<file path="src/rtl/keccak_pkg.sv">
// rtl/keccak_pkg.sv - shared keccak word width and arbiter types
package keccak_pkg;
  localparam int w = 64;
  localparam int OUT_CNT_W_DEFAULT = 16;

  typedef enum logic [1:0] {IDLE, ABSORB, SQUEEZE, RELEASE} arb_state_t;
endpackage

</file>
<file path="src/rtl/keccak_arbiter_rr_pick.sv">
// rtl/keccak_arbiter_rr_pick.sv - combinational round-robin picker
module rr_pick #(
  parameter int N     = 4,
  parameter int IDX_W = 2
) (
  input  logic [N-1:0]     req,
  input  logic [IDX_W-1:0] ptr,
  output logic [N-1:0]     gnt,
  output logic [IDX_W-1:0] idx,
  output logic             any
);
  logic [IDX_W-1:0] j;

  // Scan from ptr upward with wrap; the first set bit wins.
  always_comb begin
    gnt = '0;
    idx = '0;
    any = 1'b0;
    j   = '0;
    for (int k = 0; k < N; k++) begin
      j = IDX_W'((int'(ptr) + k) % N);
      if (!any && req[j]) begin
        any    = 1'b1;
        gnt[j] = 1'b1;
        idx    = j;
      end
    end
  end
endmodule

</file>
<file path="src/rtl/keccak_arbiter.sv">
// rtl/keccak_arbiter.sv - round-robin sharing of one keccak core among requesters
module keccak_arbiter
  import keccak_pkg::*;
#(
  parameter int N_REQ     = 4,
  parameter int OUT_CNT_W = OUT_CNT_W_DEFAULT
) (
  input  logic                            clk,
  input  logic                            rst,
  input  logic [N_REQ-1:0]                in_valid_i,
  input  logic [N_REQ-1:0][w-1:0]         in_data_i,
  input  logic [N_REQ-1:0]                in_last_i,
  input  logic [N_REQ-1:0][OUT_CNT_W-1:0] out_words_i,
  output logic [N_REQ-1:0]                in_ready_o,
  output logic [N_REQ-1:0]                out_valid_o,
  output logic [w-1:0]                    out_data_o,
  input  logic [N_REQ-1:0]                out_ready_i,
  output logic                            core_valid_o,
  output logic [w-1:0]                    core_data_o,
  input  logic                            core_ready_i,
  input  logic                            core_valid_i,
  input  logic [w-1:0]                    core_data_i,
  output logic                            core_ready_o,
  output logic [N_REQ-1:0]                grant_o,
  output logic                            busy_o
);
  localparam int IDX_W = $clog2(N_REQ);

  arb_state_t           state, state_next;
  logic [N_REQ-1:0]     grant;
  logic [IDX_W-1:0]     gidx;
  logic [IDX_W-1:0]     ptr;
  logic [OUT_CNT_W-1:0] cnt;

  logic [N_REQ-1:0]     pick_gnt;
  logic [IDX_W-1:0]     pick_idx;
  logic                 pick_any;
  logic                 absorb_xfer;
  logic                 squeeze_xfer;

  rr_pick #(.N(N_REQ), .IDX_W(IDX_W)) u_pick (
    .req (in_valid_i),
    .ptr (ptr),
    .gnt (pick_gnt),
    .idx (pick_idx),
    .any (pick_any)
  );

  assign absorb_xfer  = (state == ABSORB)  && in_valid_i[gidx] && core_ready_i;
  assign squeeze_xfer = (state == SQUEEZE) && core_valid_i && out_ready_i[gidx];
  assign grant_o      = grant;
  assign busy_o       = (state != IDLE);

  always_comb begin
    state_next   = state;
    in_ready_o   = '0;
    out_valid_o  = '0;
    out_data_o   = '0;
    core_valid_o = 1'b0;
    core_data_o  = '0;
    core_ready_o = 1'b0;
    case (state)
      IDLE: begin
        if (pick_any) state_next = ABSORB;
      end
      ABSORB: begin
        core_valid_o     = in_valid_i[gidx];
        core_data_o      = in_data_i[gidx];
        in_ready_o[gidx] = core_ready_i;
        if (absorb_xfer && in_last_i[gidx]) state_next = SQUEEZE;
      end
      SQUEEZE: begin
        out_valid_o[gidx] = core_valid_i;
        out_data_o        = core_data_i;
        core_ready_o      = out_ready_i[gidx];
        if (squeeze_xfer && cnt == OUT_CNT_W'(1)) state_next = RELEASE;
      end
      RELEASE: begin
        state_next = IDLE;
      end
      default: state_next = IDLE;
    endcase
  end

  always_ff @(posedge clk or negedge rst) begin
    if (!rst) begin
      state <= IDLE;
      grant <= '0;
      gidx  <= '0;
      ptr   <= '0;
      cnt   <= '0;
    end else begin
      state <= state_next;
      case (state)
        IDLE: begin
          if (pick_any) begin
            grant <= pick_gnt;
            gidx  <= pick_idx;
            // A zero word count still squeezes one word so the packet terminates.
            cnt   <= (out_words_i[pick_idx] == '0) ? OUT_CNT_W'(1) : out_words_i[pick_idx];
          end
        end
        SQUEEZE: begin
          if (squeeze_xfer) cnt <= cnt - OUT_CNT_W'(1);
        end
        RELEASE: begin
          grant <= '0;
          ptr   <= (gidx == IDX_W'(N_REQ - 1)) ? '0 : gidx + IDX_W'(1);
        end
        default: ;
      endcase
    end
  end
endmodule

</file>
<file path="config.mk">
export PLATFORM = ihp-sg13g2
export DESIGN_NAME = keccak_arbiter
export DESIGN_NICKNAME = d
export VERILOG_FILES = /design/src/rtl/keccak_pkg.sv /design/src/rtl/keccak_arbiter_rr_pick.sv /design/src/rtl/keccak_arbiter.sv
export SDC_FILE = /design/constraint.sdc
export NUM_CORES = 1
export LEC_CHECK = 0
export BUFFER_PORTS_ARGS = -buffer_cell sg13g2_buf_2
export CAP_MARGIN = 10
export CORE_AREA = 20 20 168 171
export DETAILED_ROUTE_END_ITERATION = 12
export DIE_AREA = 0 0 188 191
export HOLD_SLACK_MARGIN = 0.02
export PLACE_DENSITY = 0.81
export SETUP_SLACK_MARGIN = 0.15
export SYNTH_ARGS = -nofsm -noshare
export SYNTH_HDL_FRONTEND = slang
export SYNTH_SLANG_ARGS = --single-unit
</file>
<file path="constraint.sdc">
create_clock -name clk -period 3.1 [get_ports clk]
set_clock_uncertainty 0.05 [all_clocks]
set_input_delay 0.62 -clock clk [delete_from_list [all_inputs] [get_ports clk]]
set_output_delay 0.62 -clock clk [all_outputs]
set_load 0.01 [all_outputs]
</file>
==> impl_results.md, run 1 <==
- Net Count, Synth: 877
- Synth warn: 1
- Final Hold Vio Count: 0
- Largest net degree at the start of global routing: 9
- Root Driver: buf_8
- Worst hold start: grant_o[3]
- Area leader, netlist: mux4_1
- Worst setup path class: reg -> out
- Drt first pass iters: 4
- WHS: 247 ps
- Clock latency at the later pin of the worst-skew pair: 140 ps
- Initial antenna violation count: 0
- Via Count: around 6000
- Syn_area_per_cell: 16.3 um2
- Hold WC Path Type: reg -> reg
- Final setup TNS: 0 ps
- Final ANT Viol Nets: 0
- Most frequent CP cell: buf_2
- Tot GR Track Use: 13.9%
- Critical path origin: gidx[0]
- Final WS setup: 844 ps
- CP max FO: 8
- CP delay by family, top: buffers and inverters
- Number of port buffers: ~540
- Post-layout min period: between 2000 and 2500 ps
- Chip height: approximately 190 um
- Slew Viols, Final: 0
- GP Congestion: 0.777
- Mapped Cells: 477
- Leakage: between 0.6 and 0.7 uW
- Seq/Total Area, Yosys: 16.4%
- Wire per inst: 38.3 um
- Slew HR: 83.8%
- Vias in the first global route: 6163
- Max Clk Rate: 0.443 GHz
- H-tree depth: 2
- Top-area cell type share of the netlist area: 40.6%
- Clock Tree Buf Depth: 2
- Nets: roughly 1400
- Slowest stage cell, crit path: buf_1
- DPL Wire Length: 36300 um
- Syn-to-layout area delta: 64.9%
- IO Pins: ~540
- Setup bufs post-CTS: 0
- Tcrit/Tclk final: 72.8%
- Netlist Area Pre-Place: a little under 8000 um2
- Total CTS buffers: 5
- Floorplan row count: 39
- PwrDens: 339 nW/um2
- Wirelength, routed: around 40000 um
- Worst path required time: 2430 ps
- Worst reg2reg startpoint: ptr[1]
- N_diodes: 0
- Yosys reg bits: 26
- Synth area leaders: mux4_1 41%, dfrbpq_1 16%, and2_1 16%
- Worst Max-Slew Pin Slew: between 400 and 500 ps
- Tapcell Cnt: 0
- Share of layout cells above drive strength 1: 53.9%
- Cts repair resizes: 0
- GR Overflow Total: 0
- Library cells used by synthesis: 29
- Core area: roughly 22000 um2
- Hold Buf Count CTS: 0
- Place WS: around 750 ps
- RSZ-0062 raised after global routing: no
- Crit. End Element: output port
- Commonest non-fill, non-tap cell in the layout: buf_2
- Wire length of the first global-routing pass: ~54000 um
- Max cap viols: 0
- Arr. time, crit path: 1590 ps
- CTS tree: done
- Buf/Inv on CP: 3
- Most frequent cells in the layout: 547 x buf_2, 134 x and2_1, 83 x mux4_1
- Die ar.: 35900 um2
- Via density: 5.93
- 1st-iter DRT viols: 359
- Type of origin of the critical path: register
- Worst-path clk slew: ~30 ps
- Initial Util: 35.7%
- Peak VDD IR: 3.73 mV
- Crit-path max cell delay: 370 ps
- Final setup fails: 0
- CTS sink count: 26
- Status: complete, no violations
- Pins over their fanout limit: 0
- Critical-path cell list: buf_2 -> buf_1 -> mux4_1 -> and2_1 -> buf_2
- Number of remaining DRC errors: 0
- Die width: roughly 190 um
==> flip-flops by register name, indices dropped and copies added, names as in the netlist <==
name / count
state: 2
ptr: 2
cnt: 16
gidx: 2
grant_o: 4
==> cells in the mapped netlist (all sizes together) <==
cell,instances
a221oi,1
mux4,83
nor2,22
nand2,18
a22oi,12
dfrbpq,26
nand2b,5
nor4,9
buf,53
a21o,3
and3,1
nand4,4
o21ai,41
and2,134
a21oi,22
nand3,9
nor2b,4
nor3,11
inv,14
or2,1
mux2,4
==> routing by layer <==
layer | up-vias | global-route usage [%] | routed length [um]
Metal4 | 4 | 0.252 | 1540
Metal1 | 3000 | - | -
Metal2 | 2919 | 34.1 | 19900
Metal5 | - | 0 | 39
Metal3 | 228 | 22.5 | 18200
==> final cells by class <==
type	count	area, um2
clock buffers	5	118
inverters	14	76.2
repair buffers	606	5390
flip-flops and latches	26	1270
multi-input cells	384	5970
clock inverters	2	10.9
fillers	1184	8960
==> worst paths after layout <==
kind	endpoint	slack, ps	cells past startpoint
worst max register to register	cnt[0]	1000	10
worst min-delay path	grant_o[3]	250	2
worst max-delay path	core_data_o[57]	840	5
worst min register to register	grant_o[3]	250	2
min in group asynchronous	cnt[11]	650	1
max in group asynchronous	ptr[1]	1820	3
==> power by group <==
part	switching [uW]	internal, uW
Combinational	1460	1880
Sequential	128	678
Clock	79.4	121
Total	1670	2680
==> logic make-up (layout without fill, tap and decap cells) <==
| family | after synthesis | count (layout) | synth area share [%] |
|---|---|---|---|
| compound gates | 79 | 79 | 9.76 |
| buf+inv | 67 | 627 | 6.99 |
| flops | 26 | 26 | 16.4 |
| mux | 87 | 87 | 41.6 |
| simple gates | 218 | 218 | 25.3 |
==> worst register-to-register path: stages (launching register included) <==
cell,delay [ps]
dfrbpq_1,210
buf_1,180
nand2b_1,120
a21oi_1,70
nor3_1,130
buf_1,280
buf_2,260
mux4_1,290
nor4_1,170
nand4_1,140
a21oi_1,90
==> stage by stage <==
stage	cell area [um2]	instances	utilization, %	power [uW]
2_1_floorplan	7790	477	-	3070
3_3_place_gp	12700	1030	58.3	4080
3_5_place_dp	12700	1030	58.3	4120
4_1_cts	12800	1037	58.9	4330
5_1_grt	12800	1037	58.9	4580
6_report	12800	1037	58.9	4350
Note: power is estimated with default switching activity, not from simulation.
==> run 2: changes to the inputs <==
Settings changed: CORE_AREA 20 20 168 171 to not set, CORE_ASPECT_RATIO set to 0.9, CORE_MARGIN set to 20, CORE_UTILIZATION set to 38, DIE_AREA 0 0 188 191 to not set, PLACE_DENSITY 0.81 to 0.85.
Clock period 3.1 ns to 2.2 ns, I/O delays scaled along.
==> run 2 against run 1 <==
Against the previous run: clock-buffer cell count unchanged; routed wire length up 7.4%; die area shrank 6.6%; combinational power up 47%; non-clock buffer count is 9 higher.
==> impl_results.md, run 2 (same netlist as run 1, synthesis figures left out) <==
- Status: complete, no violations (unchanged)
- Die width: 191 um (was 188 um)
- Worst reg2reg startpoint: ptr[1] (unchanged)
- Final WS setup: 253 ps (was 844 ps)
- Reg2reg path depth: 9 (was 10)
- Worst path required time: 1710 ps (was 2430 ps)
- Root Driver: buf_8 (unchanged)
- Pwr Total: 6340 uW (was 4350 uW)
- Reg2reg setup slack: 350 ps (was 1000 ps)
- Sequential power share: 18.0% (was 18.5%)
- Peak VDD IR: 7.68 mV (was 3.73 mV)
- H-tree depth: 2 (unchanged)
- Nets: 1446 (was 1437)
- Hold Buf Count CTS: 0 (unchanged)
- Tcrit/Tclk final: 88.5%
- Pins over their fanout limit: 0 (unchanged)
- Number of port buffers: 542 (unchanged)
- Arr. time, crit path: 1460 ps (was 1590 ps)
- R2r endpoint: cnt[0] (unchanged)
- GR Overflow Total: 0 (unchanged)
- Via density: 6.00 (was 5.93)
- Worst Setup EP: core_data_o[43] (was core_data_o[57])
- Leakage: 0.543 uW (was 0.663 uW)
- DPL Wire Length: 39300 um (was 36300 um)
- Type of origin of the critical path: register (unchanged)
- Via Count: 6277 (was 6151)
- Setup bufs post-CTS: 0 (unchanged)
- CTS sink count: 26 (unchanged)
- Slew HR: 85.0% (was 83.8%)
- Most frequent cells in the layout: 553 x buf_2, 134 x and2_1, 83 x mux4_1 (was 547 x buf_2, 134 x and2_1, 83 x mux4_1)
- CTS tree: done (unchanged)
- Slew Viols, Final: 0 (unchanged)
- Crit. End Element: output port (unchanged)
- Tot GR Track Use: 15.9% (was 13.9%)
- Die ar.: 33600 um2 (was 35900 um2)
- Vias in the first global route: 6092 (was 6163)
- Max reg flops: 16 (unchanged)
- GP Congestion: 0.756 (was 0.777)
- Commonest non-fill, non-tap cell in the layout: buf_2 (unchanged)
- Floorplan row count: 35 (was 39)
- Max Clk Rate: 0.514 GHz
- Post-layout min period: 1950 ps
- Total CTS buffers: 5 (unchanged)
- 1st-iter DRT viols: 682 (was 359)
- Pint: 3830 uW (was 2680 uW)
- Cts repair resizes: 0 (unchanged)
- Worst Max-Slew Pin Slew: 377 ps (was 407 ps)
- Wire length of the first global-routing pass: 56800 um (was 53900 um)
- RSZ-0062 raised after global routing: no (unchanged)
- Worst setup path class: reg -> out (unchanged)
- Final ANT Viol Nets: 0 (unchanged)
- Tapcell Cnt: 0 (unchanged)
- Number of remaining DRC errors: 0 (unchanged)
- Final Hold Vio Count: 0 (unchanged)
- Final setup fails: 0 (unchanged)
- Critical path origin: gidx[0] (unchanged)
- Clock Tree Buf Depth: 2 (unchanged)
- N_diodes: 0 (unchanged)
- Initial antenna violation count: 0 (unchanged)
- Switching pwr: 2500 uW (was 1670 uW)
- Place WS: 163 ps (was 754 ps)
- Gate power share: 77.4% (was 76.9%)
- Worst-path clk slew: 30 ps (about the same)
- Largest Register: cnt (unchanged)
- Final setup TNS: 0 ps (unchanged)
- Wire per inst: 40.8 um (was 38.3 um)
- Clk pwr share: 4.6% (about the same)
- PwrDens: 489 nW/um2 (was 339 nW/um2)
- Clock latency at the later pin of the worst-skew pair: 150 ps (was 140 ps)
- Wirelength, routed: 42700 um (was 39700 um)
- Finished Core Util: 65.0% (was 58.9%)
- Share of layout cells above drive strength 1: 54.5% (was 53.9%)
- Initial Util: 39.0% (was 35.7%)
- CP max FO: 8 (unchanged)
- Chip height: 176 um (was 191 um)
- Hold WC Path Type: reg -> reg (unchanged)
- Core area: 19900 um2 (was 21800 um2)
- Syn-to-layout area delta: 66.6% (was 64.9%)
- Largest net degree at the start of global routing: 9 (unchanged)
- IO Pins: 543 (unchanged)
- Drt first pass iters: 5 (was 4)
- Max cap viols: 0 (unchanged)
- Switching share of power: 39.5% (was 38.3%)
## run 2: cell type report
type	count	area [um2]
clock buffer	5	118
clock inverter	2	10.9
fill	1042	6970
inverter	14	76.2
multi-input combinational	384	5970
sequential	26	1270
timing repair buffer	615	5520
## run 2: metrics by stage
stage	instance area (um2)	instances	hold slack, ps
2_1_floorplan	7790	477	229
3_3_place_gp	12800	1039	242
3_5_place_dp	12800	1039	241
4_1_cts	13000	1046	258
5_1_grt	13000	1046	274
6_report	13000	1046	255
## run 2: layer usage
layer	vias up	global-route usage [%]	wire, um
Metal1	3017	-	-
Metal2	2965	38.8	21100
Metal3	295	25.9	20000
Metal4	0	0.308	1510
Metal5	-	0	0
## run 2: worst min-delay path by stage
stage                  to  slack, ps  startpoint  cells after the start
6_report           cnt[9]        250      cnt[9]                      2
5_1_grt        grant_o[0]        270  grant_o[0]                      2
4_1_cts        grant_o[3]        260  grant_o[3]                      2
3_5_place_dp   grant_o[3]        240  grant_o[3]                      2
3_3_place_gp   grant_o[3]        240  grant_o[3]                      2
2_1_floorplan      cnt[9]        230      cnt[9]                      2
## run 2: power groups by stage
stage	sequential (uW)	combinational, uW	clock, uW
6_report	1140	4900	290
2_1_floorplan	1050	3270	0
5_1_grt	1160	5180	309
3_5_place_dp	1140	4840	0
4_1_cts	1140	4860	292
3_3_place_gp	1140	4780	0
## run 2: critical path, stage by stage, from the launching register on
cell	delay, ps
dfrbpq_1	350
buf_2	240
buf_2	240
mux4_1	290
and2_1	80
buf_2	100
